## src/rtl/cfar_frame_parser_if.sv

```systemverilog
// rtl/cfar_frame_parser_if.sv - input word stream and extracted payload stream of the frame parser
interface cfar_frame_parser_if;
    logic        s_valid;
    logic [31:0] s_data;
    logic        s_last;
    logic        m_valid;
    logic [31:0] m_data;
    logic [7:0]  m_idx;
    logic        m_last;

    modport master (
        output s_valid, s_data, s_last,
        input  m_valid, m_data, m_idx, m_last
    );

    modport slave (
        input  s_valid, s_data, s_last,
        output m_valid, m_data, m_idx, m_last
    );
endinterface

```

## src/rtl/cfar_frame_parser.sv

```systemverilog
// rtl/cfar_frame_parser.sv - framed word stream parser: header/info/payload/trailer checks, payload extraction
module cfar_frame_parser #(
    parameter int          PAYLOAD_LEN = 1024,
    parameter logic [31:0] HDR_WORD    = 32'hA5A5A5A5,
    parameter logic [31:0] TRL_WORD    = 32'hF0F0F0F0
) (
    input  logic                 clk,
    input  logic                 rst,
    cfar_frame_parser_if.slave   bus,
    output logic [23:0]          frame_cnt_o,
    output logic [7:0]           valid_num_o,
    output logic                 frame_ok,
    output logic                 hdr_err,
    output logic                 len_err,
    output logic                 seq_err,
    output logic [15:0]          ok_count,
    output logic [15:0]          err_count
);
    localparam int CW = 12;
    localparam logic [CW-1:0] PLEN     = CW'(PAYLOAD_LEN);
    localparam logic [CW-1:0] LAST_CNT = CW'(PAYLOAD_LEN - 1);

    typedef enum logic [2:0] {
        ST_DISCARD = 3'd0,
        ST_IDLE    = 3'd1,
        ST_INFO    = 3'd2,
        ST_PAYLOAD = 3'd3,
        ST_TRL1    = 3'd4,
        ST_TRL2    = 3'd5
    } state_t;

    state_t        state_q, state_d;
    logic [CW-1:0] cnt_q, cnt_d;
    logic [7:0]    vnum_q, vnum_d;
    logic [23:0]   fcnt_q, fcnt_d;
    logic [23:0]   prev_q, prev_d;
    logic          have_prev_q, have_prev_d;
    logic          m_valid_q, m_valid_d;
    logic [31:0]   m_data_q, m_data_d;
    logic [7:0]    m_idx_q, m_idx_d;
    logic          m_last_q, m_last_d;
    logic          ok_q, ok_d, hdr_q, hdr_d, len_q, len_d, seq_q, seq_d;
    logic [15:0]   ok_cnt_q, ok_cnt_d, err_cnt_q, err_cnt_d;
    logic [CW-1:0] limit;
    state_t        err_next;

    // Number of payload words actually forwarded: min(valid_num, PAYLOAD_LEN).
    assign limit    = ({4'b0, vnum_q} < PLEN) ? {4'b0, vnum_q} : PLEN;
    assign err_next = (!bus.s_valid || bus.s_last) ? ST_IDLE : ST_DISCARD;

    always_comb begin
        state_d     = state_q;
        cnt_d       = cnt_q;
        vnum_d      = vnum_q;
        fcnt_d      = fcnt_q;
        prev_d      = prev_q;
        have_prev_d = have_prev_q;
        m_valid_d   = 1'b0;
        m_data_d    = m_data_q;
        m_idx_d     = m_idx_q;
        m_last_d    = 1'b0;
        ok_d        = 1'b0;
        hdr_d       = 1'b0;
        len_d       = 1'b0;
        seq_d       = 1'b0;
        ok_cnt_d    = ok_cnt_q;
        err_cnt_d   = err_cnt_q;

        case (state_q)
            ST_DISCARD: begin
                if (!bus.s_valid || bus.s_last) state_d = ST_IDLE;
            end
            ST_IDLE: begin
                if (bus.s_valid) begin
                    if (bus.s_data == HDR_WORD && !bus.s_last) begin
                        state_d = ST_INFO;
                    end else begin
                        hdr_d   = 1'b1;
                        state_d = bus.s_last ? ST_IDLE : ST_DISCARD;
                    end
                end
            end
            ST_INFO: begin
                if (!bus.s_valid || bus.s_last) begin
                    len_d   = 1'b1;
                    state_d = ST_IDLE;
                end else begin
                    fcnt_d  = bus.s_data[23:0];
                    vnum_d  = bus.s_data[31:24];
                    cnt_d   = '0;
                    state_d = ST_PAYLOAD;
                end
            end
            ST_PAYLOAD: begin
                if (!bus.s_valid || bus.s_last) begin
                    len_d   = 1'b1;
                    state_d = ST_IDLE;
                end else begin
                    if (cnt_q < limit) begin
                        m_valid_d = 1'b1;
                        m_data_d  = bus.s_data;
                        m_idx_d   = cnt_q[7:0];
                        m_last_d  = (cnt_q == limit - 1'b1);
                    end
                    cnt_d = cnt_q + 1'b1;
                    if (cnt_q == LAST_CNT) state_d = ST_TRL1;
                end
            end
            ST_TRL1: begin
                if (!bus.s_valid || bus.s_last || bus.s_data != TRL_WORD) begin
                    len_d   = 1'b1;
                    state_d = err_next;
                end else begin
                    state_d = ST_TRL2;
                end
            end
            ST_TRL2: begin
                if (bus.s_valid && bus.s_last && bus.s_data == TRL_WORD) begin
                    ok_d        = 1'b1;
                    seq_d       = have_prev_q && (fcnt_q != prev_q + 24'd1);
                    prev_d      = fcnt_q;
                    have_prev_d = 1'b1;
                    state_d     = ST_IDLE;
                end else begin
                    len_d   = 1'b1;
                    state_d = err_next;
                end
            end
            default: state_d = ST_DISCARD;
        endcase

        if (ok_d && ok_cnt_q != 16'hFFFF) ok_cnt_d = ok_cnt_q + 16'd1;
        if ((hdr_d || len_d) && err_cnt_q != 16'hFFFF) err_cnt_d = err_cnt_q + 16'd1;
    end

    always_ff @(posedge clk) begin
        if (rst) begin
            state_q     <= ST_DISCARD;
            cnt_q       <= '0;
            vnum_q      <= '0;
            fcnt_q      <= '0;
            prev_q      <= '0;
            have_prev_q <= 1'b0;
            m_valid_q   <= 1'b0;
            m_data_q    <= '0;
            m_idx_q     <= '0;
            m_last_q    <= 1'b0;
            ok_q        <= 1'b0;
            hdr_q       <= 1'b0;
            len_q       <= 1'b0;
            seq_q       <= 1'b0;
            ok_cnt_q    <= '0;
            err_cnt_q   <= '0;
        end else begin
            state_q     <= state_d;
            cnt_q       <= cnt_d;
            vnum_q      <= vnum_d;
            fcnt_q      <= fcnt_d;
            prev_q      <= prev_d;
            have_prev_q <= have_prev_d;
            m_valid_q   <= m_valid_d;
            m_data_q    <= m_data_d;
            m_idx_q     <= m_idx_d;
            m_last_q    <= m_last_d;
            ok_q        <= ok_d;
            hdr_q       <= hdr_d;
            len_q       <= len_d;
            seq_q       <= seq_d;
            ok_cnt_q    <= ok_cnt_d;
            err_cnt_q   <= err_cnt_d;
        end
    end

    assign bus.m_valid = m_valid_q;
    assign bus.m_data  = m_data_q;
    assign bus.m_idx   = m_idx_q;
    assign bus.m_last  = m_last_q;
    assign frame_cnt_o = fcnt_q;
    assign valid_num_o = vnum_q;
    assign frame_ok    = ok_q;
    assign hdr_err     = hdr_q;
    assign len_err     = len_q;
    assign seq_err     = seq_q;
    assign ok_count    = ok_cnt_q;
    assign err_count   = err_cnt_q;
endmodule
```

## src/flat_wrapper.sv

```systemverilog
// flat-port wrapper written by rule: the top's interface ports become plain ports
module cfar_frame_parser_flat 
#(
    parameter int          PAYLOAD_LEN = 1024,
    parameter logic [31:0] HDR_WORD    = 32'hA5A5A5A5,
    parameter logic [31:0] TRL_WORD    = 32'hF0F0F0F0
)
  (clk, rst, frame_cnt_o, valid_num_o, frame_ok, hdr_err, len_err, seq_err, ok_count, err_count, bus_s_valid, bus_s_data, bus_s_last, bus_m_valid, bus_m_data, bus_m_idx, bus_m_last);
  cfar_frame_parser_if bus_i ();
  input  logic clk;
  input  logic rst;
  output logic [23:0] frame_cnt_o;
  output logic [7:0] valid_num_o;
  output logic frame_ok;
  output logic hdr_err;
  output logic len_err;
  output logic seq_err;
  output logic [15:0] ok_count;
  output logic [15:0] err_count;
  input wire logic [$bits(bus_i.s_valid)-1:0] bus_s_valid;
  input wire logic [$bits(bus_i.s_data)-1:0] bus_s_data;
  input wire logic [$bits(bus_i.s_last)-1:0] bus_s_last;
  output wire logic [$bits(bus_i.m_valid)-1:0] bus_m_valid;
  output wire logic [$bits(bus_i.m_data)-1:0] bus_m_data;
  output wire logic [$bits(bus_i.m_idx)-1:0] bus_m_idx;
  output wire logic [$bits(bus_i.m_last)-1:0] bus_m_last;
  assign bus_i.s_valid = bus_s_valid;
  assign bus_i.s_data = bus_s_data;
  assign bus_i.s_last = bus_s_last;
  assign bus_m_valid = bus_i.m_valid;
  assign bus_m_data = bus_i.m_data;
  assign bus_m_idx = bus_i.m_idx;
  assign bus_m_last = bus_i.m_last;
  cfar_frame_parser #(.PAYLOAD_LEN(PAYLOAD_LEN), .HDR_WORD(HDR_WORD), .TRL_WORD(TRL_WORD)) u_core (.clk(clk), .rst(rst), .bus(bus_i), .frame_cnt_o(frame_cnt_o), .valid_num_o(valid_num_o), .frame_ok(frame_ok), .hdr_err(hdr_err), .len_err(len_err), .seq_err(seq_err), .ok_count(ok_count), .err_count(err_count));
endmodule
```

## config.mk

```make
export PLATFORM = asap7
export DESIGN_NAME = cfar_frame_parser_flat
export DESIGN_NICKNAME = d
export VERILOG_FILES = /design/src/rtl/cfar_frame_parser_if.sv /design/src/rtl/cfar_frame_parser.sv /design/src/flat_wrapper.sv
export SDC_FILE = /design/constraint.sdc
export NUM_CORES = 1
export LEC_CHECK = 0
export ABC_AREA = 1
export ABC_CLOCK_PERIOD_IN_PS = 1090
export CAP_MARGIN = 20
export CORE_ASPECT_RATIO = 1.5
export CORE_MARGIN = 1
export CORE_UTILIZATION = 30
export CORNER = TC
export CTS_CLUSTER_DIAMETER = 40
export DETAILED_ROUTE_END_ITERATION = 16
export DONT_BUFFER_PORTS = 1
export PLACE_DENSITY = 0.5
export SYNTH_ARGS = -nofsm -noshare
export SYNTH_HDL_FRONTEND = slang
export SYNTH_SLANG_ARGS = --single-unit
```

## constraint.sdc

```tcl
# times in ps, capacitances in fF
create_clock -name clk -period 1090 [get_ports clk]
set_clock_uncertainty 10 [all_clocks]
set_input_delay 327 -clock clk [delete_from_list [all_inputs] [get_ports clk]]
set_output_delay 327 -clock clk [all_outputs]
set_load 2 [all_outputs]
```

## asap7_excerpts/config.mk

```make
# Some lines of asap7/config.mk
# The design's config.mk overrides what is set with ?=.
export DONT_USE_CELLS          = *x1p*_ASAP7* *xp*_ASAP7*
export DONT_USE_CELLS          += SDF* ICG*
export PLACE_DENSITY ?= 0.60
export MIN_ROUTING_LAYER       ?= M2
export MIN_CLK_ROUTING_LAYER   ?= M4
export MAX_ROUTING_LAYER       ?= M7
```

## asap7_excerpts/tech.lef

```lef
# Some lines of asap7/lef/asap7_tech_1x_201209.lef
LAYER M1
  TYPE ROUTING ;
  DIRECTION VERTICAL ;
  PITCH 0.036 ;
  WIDTH 0.018 ;
END M1
LAYER M2
  TYPE ROUTING ;
  DIRECTION HORIZONTAL ;
  WIDTH 0.018 ;
  PITCH 0.045 0.036 ;
END M2
LAYER M3
  TYPE ROUTING ;
  DIRECTION VERTICAL ;
  PITCH 0.036 ;
  WIDTH 0.018 ;
END M3
LAYER M4
  TYPE ROUTING ;
  DIRECTION HORIZONTAL ;
  PITCH 0.048 ;
  WIDTH 0.024 ;
END M4
LAYER M5
  TYPE ROUTING ;
  DIRECTION VERTICAL ;
  PITCH 0.048 ;
  WIDTH 0.024 ;
END M5
LAYER M6
  TYPE ROUTING ;
  DIRECTION HORIZONTAL ;
  PITCH 0.064 ;
  WIDTH 0.032 ;
END M6
LAYER M7
  TYPE ROUTING ;
  DIRECTION VERTICAL ;
  PITCH 0.064 ;
  WIDTH 0.032 ;
  TYPE ROUTING ;
  DIRECTION VERTICAL ;
END M7
# Some lines of asap7/lef/asap7sc7p5t_28_R_1x_220121a.lef
SITE asap7sc7p5t
  CLASS CORE ;
  SIZE 0.054 BY 0.270 ;
END asap7sc7p5t
```

## asap7_excerpts/setRC.tcl

```tcl
# Some lines of asap7/setRC.tcl
# kohm/um and fF/um, for estimates until the routed wires are extracted.
set_layer_rc -layer M2 -resistance 4.62311E-02 -capacitance 1.84542E-01
set_layer_rc -layer M3 -resistance 3.63251E-02 -capacitance 1.53955E-01
set_layer_rc -layer M4 -resistance 2.03083E-02 -capacitance 1.89434E-01
set_layer_rc -layer M5 -resistance 1.93005E-02 -capacitance 1.71593E-01
set_layer_rc -layer M6 -resistance 1.18619E-02 -capacitance 1.76146E-01
set_layer_rc -layer M7 -resistance 1.25311E-02 -capacitance 1.47030E-01
set_wire_rc -signal -resistance 3.23151E-02 -capacitance 1.73323E-01
set_wire_rc -clock -resistance 5.13971E-02 -capacitance 1.44549E-01
```

## asap7_excerpts/cells.lib

```liberty
/* Parts of the Liberty data used for synthesis and timing (excerpt, values as in the source). It
   holds, for a selection of cell families, the type with the most instances after synthesis (run
   1). It also covers part of the worst setup path after layout (run 1). Some of that path's arcs
   have their delay table, in full. Units and nominal conditions, the same in each file, are given
   once. Other cells, attributes and tables are omitted. */
/* asap7/lib/NLDM/asap7sc7p5t_INVBUF_RVT_TT_nldm_220122.lib.gz */
library (asap7sc7p5t_INVBUF_RVT_TT_nldm_211120) {
  delay_model : table_lookup;
  capacitive_load_unit (1,ff);
  leakage_power_unit : "1pW";
  time_unit : "1ps";
  voltage_unit : "1V";
  nom_temperature : 25;
  nom_voltage : 0.7;
  operating_conditions (PVT_0P7V_25C) {
    process : 1;
    temperature : 25;
    voltage : 0.7;
  }
  lu_table_template (delay_template_7x7_x1) {
    variable_1 : input_net_transition;
    variable_2 : total_output_net_capacitance;
  }
  cell (INVx1_ASAP7_75t_R) {
    area : 0.04374;
    leakage_power () {
      value : 51.1588;
    }
    pin (Y) {
      direction : output;
      function : "!A";
      timing () {
        related_pin : "A";
        timing_sense : negative_unate;
        timing_type : combinational;
        cell_fall (delay_template_7x7_x1) {
          index_1 ("5, 10, 20, 40, 80, 160, 320");
          index_2 ("0.72, 1.44, 2.88, 5.76, 11.52, 23.04, 46.08");
          values ( \
            "6.00518, 8.39622, 13.0781, 22.4237, 41.1426, 78.379, 153.031", \
            "7.71302, 10.1596, 14.8368, 24.1492, 42.761, 80.0613, 154.617", \
            "10.1061, 13.3743, 18.4017, 27.697, 46.399, 83.5346, 158.105", \
            "13.269, 17.8226, 24.5832, 35.049, 53.655, 90.7296, 165.181", \
            "17.3575, 23.7179, 33.1966, 47.1425, 68.0362, 105.158, 179.514", \
            "22.5185, 31.2389, 44.3655, 63.7283, 92.1292, 134.491, 208.906", \
            "28.6074, 40.4989, 58.5851, 85.3283, 124.678, 182.428, 267.697" \
          );
        }
      }
    }
    pin (A) {
      direction : input;
      capacitance : 0.619928;
      rise_capacitance : 0.619928;
      fall_capacitance : 0.619647;
    }
  }
}
/* asap7/lib/NLDM/asap7sc7p5t_OA_RVT_TT_nldm_211120.lib.gz */
library (asap7sc7p5t_OA_RVT_TT_nldm_211120) {
  cell (OA21x2_ASAP7_75t_R) {
    area : 0.10206;
    leakage_power () {
      value : 177.822;
    }
    pin (Y) {
      direction : output;
      function : "(A1 * B) + (A2 * B)";
    }
    pin (A1) {
      direction : input;
      capacitance : 0.554684;
      rise_capacitance : 0.547145;
      fall_capacitance : 0.554684;
    }
    pin (A2) {
      direction : input;
      capacitance : 0.584891;
      rise_capacitance : 0.583924;
      fall_capacitance : 0.584891;
    }
    pin (B) {
      direction : input;
      capacitance : 0.572654;
      rise_capacitance : 0.572654;
      fall_capacitance : 0.565111;
    }
  }
}
/* asap7/lib/NLDM/asap7sc7p5t_SEQ_RVT_TT_nldm_220123.lib */
library (asap7sc7p5t_SEQ_RVT_TT_nldm_220123) {
  cell (DFFHQNx1_ASAP7_75t_R) {
    area : 0.2916;
    leakage_power () {
      value : 229.737;
    }
    pin (QN) {
      direction : output;
      function : "IQN";
    }
    pin (CLK) {
      direction : input;
      capacitance : 0.474736;
      rise_capacitance : 0.474467;
      fall_capacitance : 0.474736;
    }
    pin (D) {
      direction : input;
      capacitance : 0.558822;
      rise_capacitance : 0.558822;
      fall_capacitance : 0.555706;
    }
    ff (IQN,IQNN) {
      clocked_on : "CLK";
      next_state : "!D";
    }
  }
}
/* asap7/lib/NLDM/asap7sc7p5t_SIMPLE_RVT_TT_nldm_211120.lib.gz */
library (asap7sc7p5t_SIMPLE_RVT_TT_nldm_211120) {
  lu_table_template (delay_template_7x7_x1) {
    variable_1 : input_net_transition;
    variable_2 : total_output_net_capacitance;
  }
  cell (NAND3x1_ASAP7_75t_R) {
    area : 0.16038;
    pin (Y) {
      direction : output;
      function : "(!A) + (!B) + (!C)";
      timing () {
        related_pin : "A";
        timing_sense : negative_unate;
        timing_type : combinational;
        cell_fall (delay_template_7x7_x1) {
          index_1 ("5, 10, 20, 40, 80, 160, 320");
          index_2 ("0.72, 1.44, 2.88, 5.76, 11.52, 23.04, 46.08");
          values ( \
            "7.00636, 9.10444, 13.1814, 21.2321, 37.3035, 69.4216, 133.634", \
            "8.51117, 10.5822, 14.6369, 22.7354, 38.8542, 70.974, 135.207", \
            "10.548, 13.2876, 17.7969, 25.8329, 41.9126, 73.9065, 138.127", \
            "13.0771, 16.8545, 22.8364, 32.2364, 48.2353, 80.3468, 144.316", \
            "15.7842, 20.8201, 29.0211, 41.6064, 60.9784, 93.1158, 156.771", \
            "18.0576, 25.0637, 36.195, 53.3133, 79.241, 117.729, 181.637", \
            "19.0048, 28.351, 43.2832, 66.4655, 101.282, 153.941, 232.671" \
          );
        }
      }
    }
    pin (A) {
      direction : input;
      capacitance : 1.29358;
      rise_capacitance : 1.29249;
      fall_capacitance : 1.29358;
    }
    pin (B) {
      direction : input;
      capacitance : 1.26033;
      rise_capacitance : 1.26033;
      fall_capacitance : 1.20717;
    }
    pin (C) {
      direction : input;
      capacitance : 1.208;
      rise_capacitance : 1.208;
      fall_capacitance : 1.14982;
    }
  }
  cell (NOR2x1_ASAP7_75t_R) {
    area : 0.08748;
    leakage_power () {
      value : 82.0628;
    }
    pin (Y) {
      direction : output;
      function : "(!A * !B)";
    }
    pin (A) {
      direction : input;
      capacitance : 1.00136;
      rise_capacitance : 0.963743;
      fall_capacitance : 1.00136;
    }
    pin (B) {
      direction : input;
      capacitance : 1.01718;
      rise_capacitance : 1.01718;
      fall_capacitance : 1.01471;
    }
  }
}
```

# After elaboration in Yosys (flattened, before gate mapping)
# Index checks and enable logic that the tools add are counted.
[op_classes]
add_sub_neg = 5
order_cmp = 1
eq_ne = 18
n_mux = 24
n_bitwise = 5
n_reduce_logical = 22
[ops]
columns = ["operator", "count"]
rows = [
  ["$eq A32 B32 Y1 const B", 2],
  ["$add A16 B1 Y16 const B", 2],
  ["$ne A16 B16 Y1 const B", 2],
  ["$ne A32 B32 Y1 const B", 1],
  ["$add A24 B1 Y24 const B", 1],
  ["$mux W12", 2],
  ["$ne A24 B24 Y1", 1],
  ["$pmux W12 S2", 1],
  ["$mux W3", 7],
  ["$pmux W3 S6", 1],
  ["$add A12 B1 Y12 const B", 1],
  ["$eq A12 B10 Y1 const B", 1],
  ["$eq A12 B12 Y1", 1],
  ["$lt A12 B8 Y1", 1],
  ["$mux W1", 11],
  ["$reduce_and A3 Y1", 3],
  ["$sub A8 B1 Y9 const B", 1],
  ["$eq A3 B2 Y1 const B", 2],
  ["$eq A3 B3 Y1 const B", 2],
  ["$logic_and A1 B1 Y1", 6],
  ["$ne A2 B2 Y1 const B", 3],
  ["$reduce_or A3 Y1", 2],
  ["$not A1 Y1", 5],
  ["$reduce_and A2 Y1", 2],
  ["other kinds (11)", 14],
]
[totals]
regBits = 150
inputBits = 36
wordCells = 91

# Logic depth before layout (Yosys ltp)
# Gate-level depths: netlist (run 1).
[logic_depth]
depth_word = 7
mapped_depth = 11

# Worst setup path before layout (run 1)
# Ideal clock, no wire load.
[synth_path]
path_type = "input to register"
startpoint = "input port bus_s_data[10]"
endpoint = "register u_core.ok_cnt_q[3], in the netlist u_core.ok_count[3]"
setup_ps = 21.6
arrival_time_ps = 551.0
required_ps = 1058.4
path_slack_ps = 507.4
stages = 9
path_buffers = 1
cell_sequence = "INVx1 > AND4x1 > AND3x1 > NAND2x2 > OR3x1 > AOI21x1 > BUFx6f > NAND2x1 > AOI21x1"
[synth_between]
elab_chain_len = 5
[synth_lines]
columns = ["item", "line", "source"]
rows = [
  ["start: declaration", "flat_wrapper.sv:21", "input wire logic [$bits(bus_i.s_data)-1:0] bus_s_data;"],
  ["$eq A32 B32 Y1", "cfar_frame_parser.sv:118", "if (bus.s_valid && bus.s_last && bus.s_data == TRL_WORD) begin"],
  ["$logic_and A1 B1 Y1", "cfar_frame_parser.sv:118", ""],
  ["$mux W1", "cfar_frame_parser.sv:118", ""],
  ["$mux W1", "cfar_frame_parser.sv:69", "case (state_q)"],
  ["$logic_and A1 B1 Y1", "cfar_frame_parser.sv:132", "if (ok_d && ok_cnt_q != 16'hFFFF) ok_cnt_d = ok_cnt_q + 16'd1;"],
  ["end signal: assignment", "cfar_frame_parser.sv:169", "ok_cnt_q <= ok_cnt_d;"],
  ["end: declaration", "cfar_frame_parser.sv:43", "logic [15:0] ok_cnt_q, ok_cnt_d, err_cnt_q, err_cnt_d;"],
]
# No other way between the ends.
# A chain may end at the register's enable or synchronous reset.

# Worst setup path in the final report (run 1)
[layout_path]
startpoint = "input port bus_s_data[16]"
endpoint = "register u_core.prev_q[10]"
[layout_between]
elab_chain_len = 3
[layout_lines]
columns = ["item", "line", "source"]
rows = [
  ["$eq A32 B32 Y1", "cfar_frame_parser.sv:118", ""],
  ["$logic_and A1 B1 Y1", "cfar_frame_parser.sv:118", ""],
  ["$reduce_and A2 Y1 (no source line)", "-", ""],
  ["end signal: assignment", "cfar_frame_parser.sv:159", "prev_q <= prev_d;"],
  ["end: declaration", "cfar_frame_parser.sv:36", "logic [23:0] prev_q, prev_d;"],
]
# No other way between the ends.

# The excerpt's cells in the synthesized netlist (run 1)
[synth_cells_by_type]
columns = ["cell_type", "count", "area_um2"]
rows = [
  ["INVx1", 182, 7.961],
  ["DFFHQNx1", 150, 43.740],
  ["NOR2x1", 104, 9.098],
  ["OA21x2", 91, 9.287],
  ["NAND3x1", 21, 3.368],
  ["types not in the excerpt (33)", 511, 56.308],
  ["total", 1059, 129.762],
]

# Slew, load and delay along the final worst setup path (run 1)
# With extracted wires. A load is pins plus wire; the timer also models wire resistance, so a delay can differ from the table's value at that load.
[layout_path_start]
path_type = "input to register"
port_arrival_ps = 327.0
[layout_arcs]
columns = ["cell_type", "arc", "edge_in_out", "wire_delay_in_ps", "input_slew_ps", "fanout", "load_cap_fF", "arc_delay_ps", "t_out_ps"]
rows = [
  ["INVx1", "A to Y", "fall to rise", 0.4, 1.3, 4, 3.87, 17.7, 345.1],
  ["AND4x1", "A to Y", "rise to rise", 1.0, 38.1, 1, 0.94, 36.1, 382.2],
  ["AND4x1", "A to Y", "rise to rise", 0.1, 16.8, 1, 1.43, 33.4, 415.7],
  ["NAND3x1", "A to Y", "rise to fall", 0.1, 20.8, 1, 1.19, 12.4, 428.2],
  ["NOR2x1", "B to Y", "fall to rise", 0.1, 15.5, 27, 19.93, 83.7, 512.0],
  ["INVx1", "A to Y", "rise to fall", 2.4, 185.8, 8, 6.73, 72.1, 586.5],
  ["BUFx3", "A to Y", "fall to fall", 0.3, 87.6, 19, 19.18, 55.8, 642.6],
  ["OA21x2", "A2 to Y", "fall to fall", 9.1, 60.9, 1, 0.59, 36.7, 688.3],
]
[layout_path_end]
arrival_time_ps = 688.4
required_ps = 1146.8
path_slack_ps = 458.4

==> results of run 1 <==
-- layer usage --
layer / vias up / routed length (µm) / track usage [%]
M6: 0 / 0 / 0
M5: 0 / 156 / 2.90
M7: - / 0 / 0
M1: 3322 / - / -
M2: 4529 / 1100 / 13.6
M4: 94 / 324 / 4.27
M3: 340 / 1830 / 18.3
-- area by class of cell --
class | instances | area share (%)
well taps | 188 | 3.90
flip-flops and latches | 150 | 31.1
multi-input cells | 677 | 52.4
clock inverters | 9 | 1.10
inverters | 190 | 6.26
repair buffers | 7 | 0.477
clock buffers | 22 | 4.74
-- where the power goes --
part,total [mW],internal (mW),switching [mW]
combinational,0.00974,0.00261,0.00703
sequential,0.165,0.164,0.000307
clock,0.218,0.135,0.0826
total,0.392,0.302,0.0899
-- cell usage in the layout (no fill, tap or decap), types with 29 or more instances in the layout --
cell	instances
NOR2x1	104
AOI21x1	56
XOR2x2	52
AND3x1	29
NAND2x1	63
INVx1	181
OAI21x1	69
DFFHQNx1	150
AO21x1	34
AND2x2	65
OA21x2	91
-- sequential cells by signal (all words and copies together), names as in the netlist --
name	flops
u_core.ok_count	16
u_core.frame_ok	1
u_core.cnt_q	12
u_core.err_count	16
u_core.have_prev_q	1
u_core.bus.m_valid	1
u_core.frame_cnt_o	24
u_core.state_q	3
u_core.bus.m_idx	8
u_core.hdr_err	1
u_core.valid_num_o	8
u_core.seq_err	1
u_core.bus.m_data	32
u_core.bus.m_last	1
u_core.len_err	1
u_core.prev_q	24
-- how the worst max path moves through the flow --
| stage | start | to | slack [ps] | depth (start not counted) |
|---|---|---|---|---|
| final | bus_s_data[16] | u_core.prev_q[10] | 458 | 8 |
| after floorplan | bus_s_data[10] | u_core.ok_count[3] | 507 | 9 |
| after global routing | bus_s_data[16] | u_core.prev_q[10] | 446 | 8 |
| after detailed placement | bus_s_data[16] | u_core.prev_q[6] | 386 | 8 |
| after CTS | bus_s_data[16] | u_core.prev_q[11] | 464 | 8 |
| after global placement | bus_s_data[9] | u_core.prev_q[10] | 389 | 8 |
-- stage by stage --
stage / utilization (%) / cells / setup slack, ps
2_1_floorplan: - / 1059 / 507
3_3_place_gp: 30.8 / 1211 / 389
3_5_place_dp: 30.9 / 1212 / 386
4_1_cts: 32.8 / 1243 / 464
5_1_grt: 32.8 / 1243 / 446
6_report: 32.8 / 1243 / 458
-- worst max-delay path: stages --
cell	delay, ps
INVx1	18
AND4x1	36
AND4x1	33
NAND3x1	12
NOR2x1	84
INVx1	72
BUFx3	56
OA21x2	37
-- cell families after synthesis --
group	Yosys count	share of synthesized area [%]
buffers and inverters	232	9.45
xor gates and xnor gates	66	8.16
AOI/OAI and AO/OA	260	21.7
adders and majority gates	1	0.101
and+or+nand+nor	350	26.9
DFF	150	33.7
==> impl_metrics.ini, run 1 <==
[final_layout]
multiInputGateArea_um2 = 73.8
drive_gt1_share_pct = 28.2
n_antenna_cell = 0
design_area_um2 = 141
syn_to_final_growth_pct = 8.40
finalNetCount = 1079
fillCellCount = 2015
regArea_um2 = 43.7

[place]
gp_routability_congestion = 0.557
io_buffers = 0
placed_cell_area_um2 = 132
post-dp-hpwl_mm = 2.69

[worst_setup_path]
cp-end-kind = flip-flop
worstSetupStartpointType = primary input
critPathKind = in -> reg
r2r_end = u_core.prev_q[10]
cp_max_fo = 27
rr_worst_depth = 8
regToRegStartpoint = u_core.state_q[2]
ff2ff_setup_slack_ps = 664
arrival_ps = 688
crit_required_ps = 1147

[cts]
postCtsSetupBuffers = 0
clockBufferDepth = 2
clock_sinks = 150
cts_root_buf = BUFx8
cts_resized = 0
cts_max_level = 4
cts_tree = done
clk_latency_ps = 83
clk_pin_slew_ps = 13
cts_buffers = 17
hold_buffers = 0

[power]
peakVddDrop_uv = 1550
p_per_area_mw_per_mm2 = 2790
p_leak_nw = 139
finalPower_mw = 0.392

[global_routing]
grt_pass1_vias = 7954
grt_overflow = 0
grt_start_max_net_pins = 57
grt_pass1_wl_mm = 4.98
grt.total_usage_pct = 8.06

[flow_run]
maxCapViolCount = 0

[synth]
async_reset_ff_share_pct = 0
ys.warnings.count = 1
synth_area_leaders = DFFHQNx1, OA21x2, NOR2x1
synth_most_common_cell = INVx1
postSynthCellCount = 1059
yosysUniqueCellTypes = 38
synth_area_um2 = 130
seq_area_frac_synth_pct = 33.7
synth_top_flop_cell = DFFHQNx1
syn_nets = 1095
avgSynthCellArea_um2 = 0.123
synth.top_cell.area_share_pct = 33.7
ys_ff_latch = 150
synth_top_area_cell = DFFHQNx1
netlist_top_cells_count = INVx1, DFFHQNx1, NOR2x1, OA21x2, OAI21x1

[worst_hold_path]
hold_class = reg -> reg
min_delay_path_depth = 1
whs_endpoint = u_core.have_prev_q
min_from = u_core.have_prev_q

[die]
placementRows = 94
coreArea_um2 = 429
die_area_um2 = 521
io-pin-count = 146
die_x_um = 19.0
die_h_um = 27.5
initial_utilization_pct = 30.2

[timing]
setup_tns_ps = 0
slew_viol_final = 0
finalSetupViolCount = 0
hold_violations = 0
clock.fmax_ghz = 1.58
worst_slew_pin_slew_ps = 200
slew_headroom_pct = 37.6
rsz0062_at_grt = no
period_needed_ps = 632
holdWs_ps = 45.5
period_share_pct = 57.9

[drt]
ant_nets = 0
viasPerCell = 6.67
drc = 0
initialDrtViolationCount = 73
wirelength_mm = 3.41
drt-wirelength-per-cell_um = 2.75
firstDrtPassIters = 4
num_vias = 8285

[status]
outcome = complete, no violations
(Power assumes the default switching activity.)
==> run 2: changes to the inputs <==
--- a/config.mk
+++ b/config.mk
@@ -6,7 +6,7 @@
 export NUM_CORES = 1
 export LEC_CHECK = 0
 export ABC_AREA = 1
-export ABC_CLOCK_PERIOD_IN_PS = 1090
+export ABC_CLOCK_PERIOD_IN_PS = 660
 export CAP_MARGIN = 20
 export CORE_ASPECT_RATIO = 1.5
 export CORE_MARGIN = 1
==> constraint.sdc (replaced) <==
# times in ps, capacitances in fF
create_clock -name clk -period 660 [get_ports clk]
set_clock_uncertainty 10 [all_clocks]
set_input_delay 198 -clock clk [delete_from_list [all_inputs] [get_ports clk]]
set_output_delay 198 -clock clk [all_outputs]
set_load 2 [all_outputs]
==> impl_metrics.ini, run 2 (synthesized netlist as in run 1, its figures left out) <==
[final_layout]
syn_to_final_growth_pct = 7.29
largest_register_ffs = 32
final_cell_mix = INVx1, DFFHQNx1, NOR2x1
finalNonFillerCells = 1242
final_common_cell = INVx1
drive_gt1_share_pct = 28.1
n_antenna_cell = 0
fin_util_pct = 32.5
finalNetCount = 1081
fillCellCount = 2055

[cts]
cts_resized = 0
cts_max_level = 4
clk_latency_ps = 84
postCtsSetupBuffers = 0
clk_pin_slew_ps = 14
hold_buffers = 0
cts_tree = done
clock_sinks = 150
cts_root_buf = BUFx8
cts_buffers = 17
clockBufferDepth = 2

[timing]
slew_viol_final = 0
clock.fmax_ghz = 2.27
hold_violations = 0
holdWs_ps = 43.4
slew_headroom_pct = 29.0
worst_slew_pin_slew_ps = 227
setup_tns_ps = 0
rsz0062_at_grt = no
finalSetupViolCount = 0
period_needed_ps = 440
period_share_pct = 66.6

[status]
outcome = complete, no violations

[worst_setup_path]
regToRegStartpoint = u_core.cnt_q[1]
critPathKind = in -> reg
r2r_end = u_core.bus.m_data[20]
cp-end-kind = flip-flop
cp_max_fo = 21
rr_worst_depth = 10
crit_path_start = bus_s_valid
ff2ff_setup_slack_ps = 265
crit_required_ps = 715
arrival_ps = 495
worstSetupStartpointType = primary input

[worst_hold_path]
whs_endpoint = u_core.have_prev_q
min_delay_path_depth = 1
min_from = u_core.have_prev_q
hold_class = reg -> reg

[power]
peakVddDrop_uv = 2350
finalPower_mw = 0.607
p_leak_nw = 137
p_per_area_mw_per_mm2 = 4360

[die]
die_area_um2 = 521
coreArea_um2 = 429
io-pin-count = 146
die_h_um = 27.5
initial_utilization_pct = 30.2
placementRows = 94
die_x_um = 19.0

[global_routing]
grt_pass1_wl_mm = 4.91
grt.total_usage_pct = 8.02
grt_overflow = 0
grt_start_max_net_pins = 70
grt_pass1_vias = 7893

[drt]
drt-wirelength-per-cell_um = 2.73
viasPerCell = 6.72
m4_length_um = 334
drc = 0
num_vias = 8344
ant_nets = 0
firstDrtPassIters = 3
wirelength_mm = 3.39
initialDrtViolationCount = 107
wl_m2_mm = 1.03
m3WireLength_mm = 1.85

[flow_run]
maxCapViolCount = 0

[place]
dp_cells = 1214
post-dp-hpwl_mm = 2.70
io_buffers = 0
gp_routability_congestion = 0.576
## run 2: cell count changes in the layout (fill, tap and decap cells not counted)
cell	previous run	this run
CKINVDCx5p33	2	0
INVx6	2	0
CKINVDCx6p67	1	0
INVx5	2	1
BUFx24	2	0
BUFx2	1	2
INVx3	4	3
BUFx3	6	8
BUFx4f	0	5
## run 2: stage by stage
step / setup WS, ps / cell area (µm²)
after CTS: 223 / 139
after global routing: 211 / 139
final: 220 / 139
after global placement: 146 / 133
after detailed placement: 144 / 133
after floorplan: 206 / 130
## run 2: area by class of cell
cell class / count / area, µm² / area share (%)
inverter: 190 / 8.81 / 6.33
clock inverter: 2 / 0.146 / 0.105
timing repair buffer: 9 / 0.846 / 0.607
sequential: 150 / 43.7 / 31.4
multi-input combinational: 677 / 73.8 / 53.0
clock buffer: 26 / 6.44 / 4.63
tap: 188 / 5.48 / 3.94
## run 2: report_power, final
group	internal, mW	total [mW]	switching, mW	leakage, nW
Combinational	0.00438	0.0159	0.0115	94.4
Sequential	0.272	0.272	0.000501	32.8
Clock	0.201	0.319	0.117	10.0
## run 2: worst max-delay path, stage by stage
cell	delay [ps]
INVx1	8
NOR2x1	24
AND3x1	75
INVx1	74
BUFx3	59
OA21x2	40
## run 2: layer usage
layer,share of wire [%],vias to the layer above,GRT usage [%]
M1,-,3323,-
M2,30,4516,13.0
M3,55,409,18.4
M4,9.8,96,3.99
M5,5.1,0,3.41
M6,0,0,0
M7,0,-,0
## run 2: worst max-delay path by stage
stage / to / cells past startpoint / slack, ps
after global routing: u_core.frame_cnt_o[9] / 6 / 211
after floorplan: u_core.ok_count[3] / 9 / 206
after CTS: u_core.frame_cnt_o[9] / 6 / 223
final: u_core.frame_cnt_o[9] / 6 / 220
after global placement: u_core.ok_count[0] / 9 / 146
after detailed placement: u_core.ok_count[0] / 9 / 144
==> run 3: changes to the inputs <==
--- a/config.mk
+++ b/config.mk
@@ -6,7 +6,7 @@
 export NUM_CORES = 1
 export LEC_CHECK = 0
 export ABC_AREA = 1
-export ABC_CLOCK_PERIOD_IN_PS = 660
+export ABC_CLOCK_PERIOD_IN_PS = 450
 export CAP_MARGIN = 20
 export CORE_ASPECT_RATIO = 1.5
 export CORE_MARGIN = 1
==> constraint.sdc (replaced) <==
# times in ps, capacitances in fF
create_clock -name clk -period 450 [get_ports clk]
set_clock_uncertainty 10 [all_clocks]
set_input_delay 135 -clock clk [delete_from_list [all_inputs] [get_ports clk]]
set_output_delay 135 -clock clk [all_outputs]
set_load 2 [all_outputs]
==> impl_metrics.ini, run 3 (synthesized netlist as in run 1, its figures left out) <==
[cts]
cts_tree = done
postCtsSetupBuffers = 0
cts_buffers = 17
clock_sinks = 150
cts_max_level = 4
hold_buffers = 0
cts_resized = 0
clk_latency_ps = 82
cts_root_buf = BUFx8
clk_pin_slew_ps = 14
clockBufferDepth = 2

[worst_setup_path]
cp-end-kind = flip-flop
cp_max_fo = 5
crit_path_start = u_core.prev_q[0]
crit_required_ps = 504
worstSetupStartpointType = flip-flop
critPathKind = reg -> reg
regToRegStartpoint = u_core.prev_q[0]
arrival_ps = 423

[die]
coreArea_um2 = 429
die_h_um = 27.5
die_x_um = 19.0
placementRows = 94
io-pin-count = 146
initial_utilization_pct = 30.2
die_area_um2 = 521

[power]
p_int_mw = 0.703
swShare_pct = 24.8
peakVddDrop_uv = 3620
net-switching-power_mw = 0.232
clockPowerShare_pct = 54.8
p_comb_share_pct = 2.6
p_leak_nw = 141
finalPower_mw = 0.936
p_per_area_mw_per_mm2 = 6580
p_seq_share_pct = 42.5

[drt]
drt-wirelength-per-cell_um = 2.64
ant_nets = 0
drc = 0
num_vias = 8369
firstDrtPassIters = 4
viasPerCell = 6.68
initialDrtViolationCount = 136
wirelength_mm = 3.31

[place]
post-dp-hpwl_mm = 2.59
io_buffers = 0
gp_routability_congestion = 0.570

[global_routing]
grt.total_usage_pct = 7.74
grt_busiest_layer = M3
grt_start_max_net_pins = 48
grt_pass1_vias = 7870
grt_pass1_wl_mm = 4.82
grt_overflow = 0
m2_usage_pct = 13.4
grt_use_m3_pct = 17.2
grt.m4_usage_pct = 4.16

[timing]
period_needed_ps = 369
hold_violations = 0
rsz0062_at_grt = no
worst_slew_pin_slew_ps = 121
slew_viol_final = 0
finalSetupViolCount = 0
slew_headroom_pct = 62.1
setup_tns_ps = 0
holdWs_ps = 38.4
period_share_pct = 82.1
clock.fmax_ghz = 2.71

[worst_hold_path]
min_from = rst
hold_class = in -> reg

[final_layout]
syn_to_final_growth_pct = 9.64
largest_register_ffs = 32
drive_gt1_share_pct = 28.8
n_antenna_cell = 0
finalNetCount = 1088
final_cell_mix = INVx1, DFFHQNx1, NOR2x1
final_common_cell = INVx1

[status]
outcome = complete, no violations

[flow_run]
maxCapViolCount = 0
==> run 3: cell type report <==
class                           instances  area, µm²
Inverter                              190       8.81
Fill cell                            2000        287
Multi-Input combinational cell        677       73.8
Timing Repair Buffer                   16       1.87
Sequential cell                       150       43.7
Clock buffer                           19       5.86
Clock inverter                         13       2.76
Tap cell                              188       5.48
==> run 3: final timing paths <==
kind	slack, ps	cells past startpoint	endpoint
worst max register to register	81	11	u_core.seq_err
worst max-delay path	81	11	u_core.seq_err
worst min register to register	43	1	u_core.have_prev_q
worst min-delay path	38	1	u_core.ok_count[4]
==> run 3: metrics by stage <==
step	worst slack [ps]	util (%)	instance area (µm²)	std cells
2_1_floorplan	59.4	-	130	1059
4_1_cts	75.1	33.2	142	1253
5_1_grt	61.6	33.2	142	1253
3_3_place_gp	38.0	31.2	134	1221
6_report	80.8	33.2	142	1253
3_5_place_dp	35.7	31.2	134	1221
==> run 3: power by group through the flow <==
stage | registers, mW | clock network (mW) | logic, mW
floorplan | 0.410 | 0 | 0.0246
detailed placement | 0.410 | 0 | 0.0245
global route | 0.397 | 0.533 | 0.0256
finish | 0.398 | 0.513 | 0.0244
global placement | 0.410 | 0 | 0.0244
CTS | 0.398 | 0.521 | 0.0245
==> run 3: metal layers <==
layer  wire length (µm)  up-vias  share of wire, %
M5                  159        0               4.8
M2                 1090     4533                33
M6                    0        0                 0
M3                 1730      383                52
M7                    0        -                 0
M4                  331      112                10
M1                    -     3341                 -
==> run 3: critical path: stages, from the launching register on <==
cell      delay, ps
DFFHQNx1         73
NOR2x1           45
NAND2x2          32
NOR2x2           24
NAND3x1          27
INVx1            25
AND2x2           30
NOR2x1           16
NOR2x1           15
NAND3x1          21
NOR3x1           17
AOI21x1          14
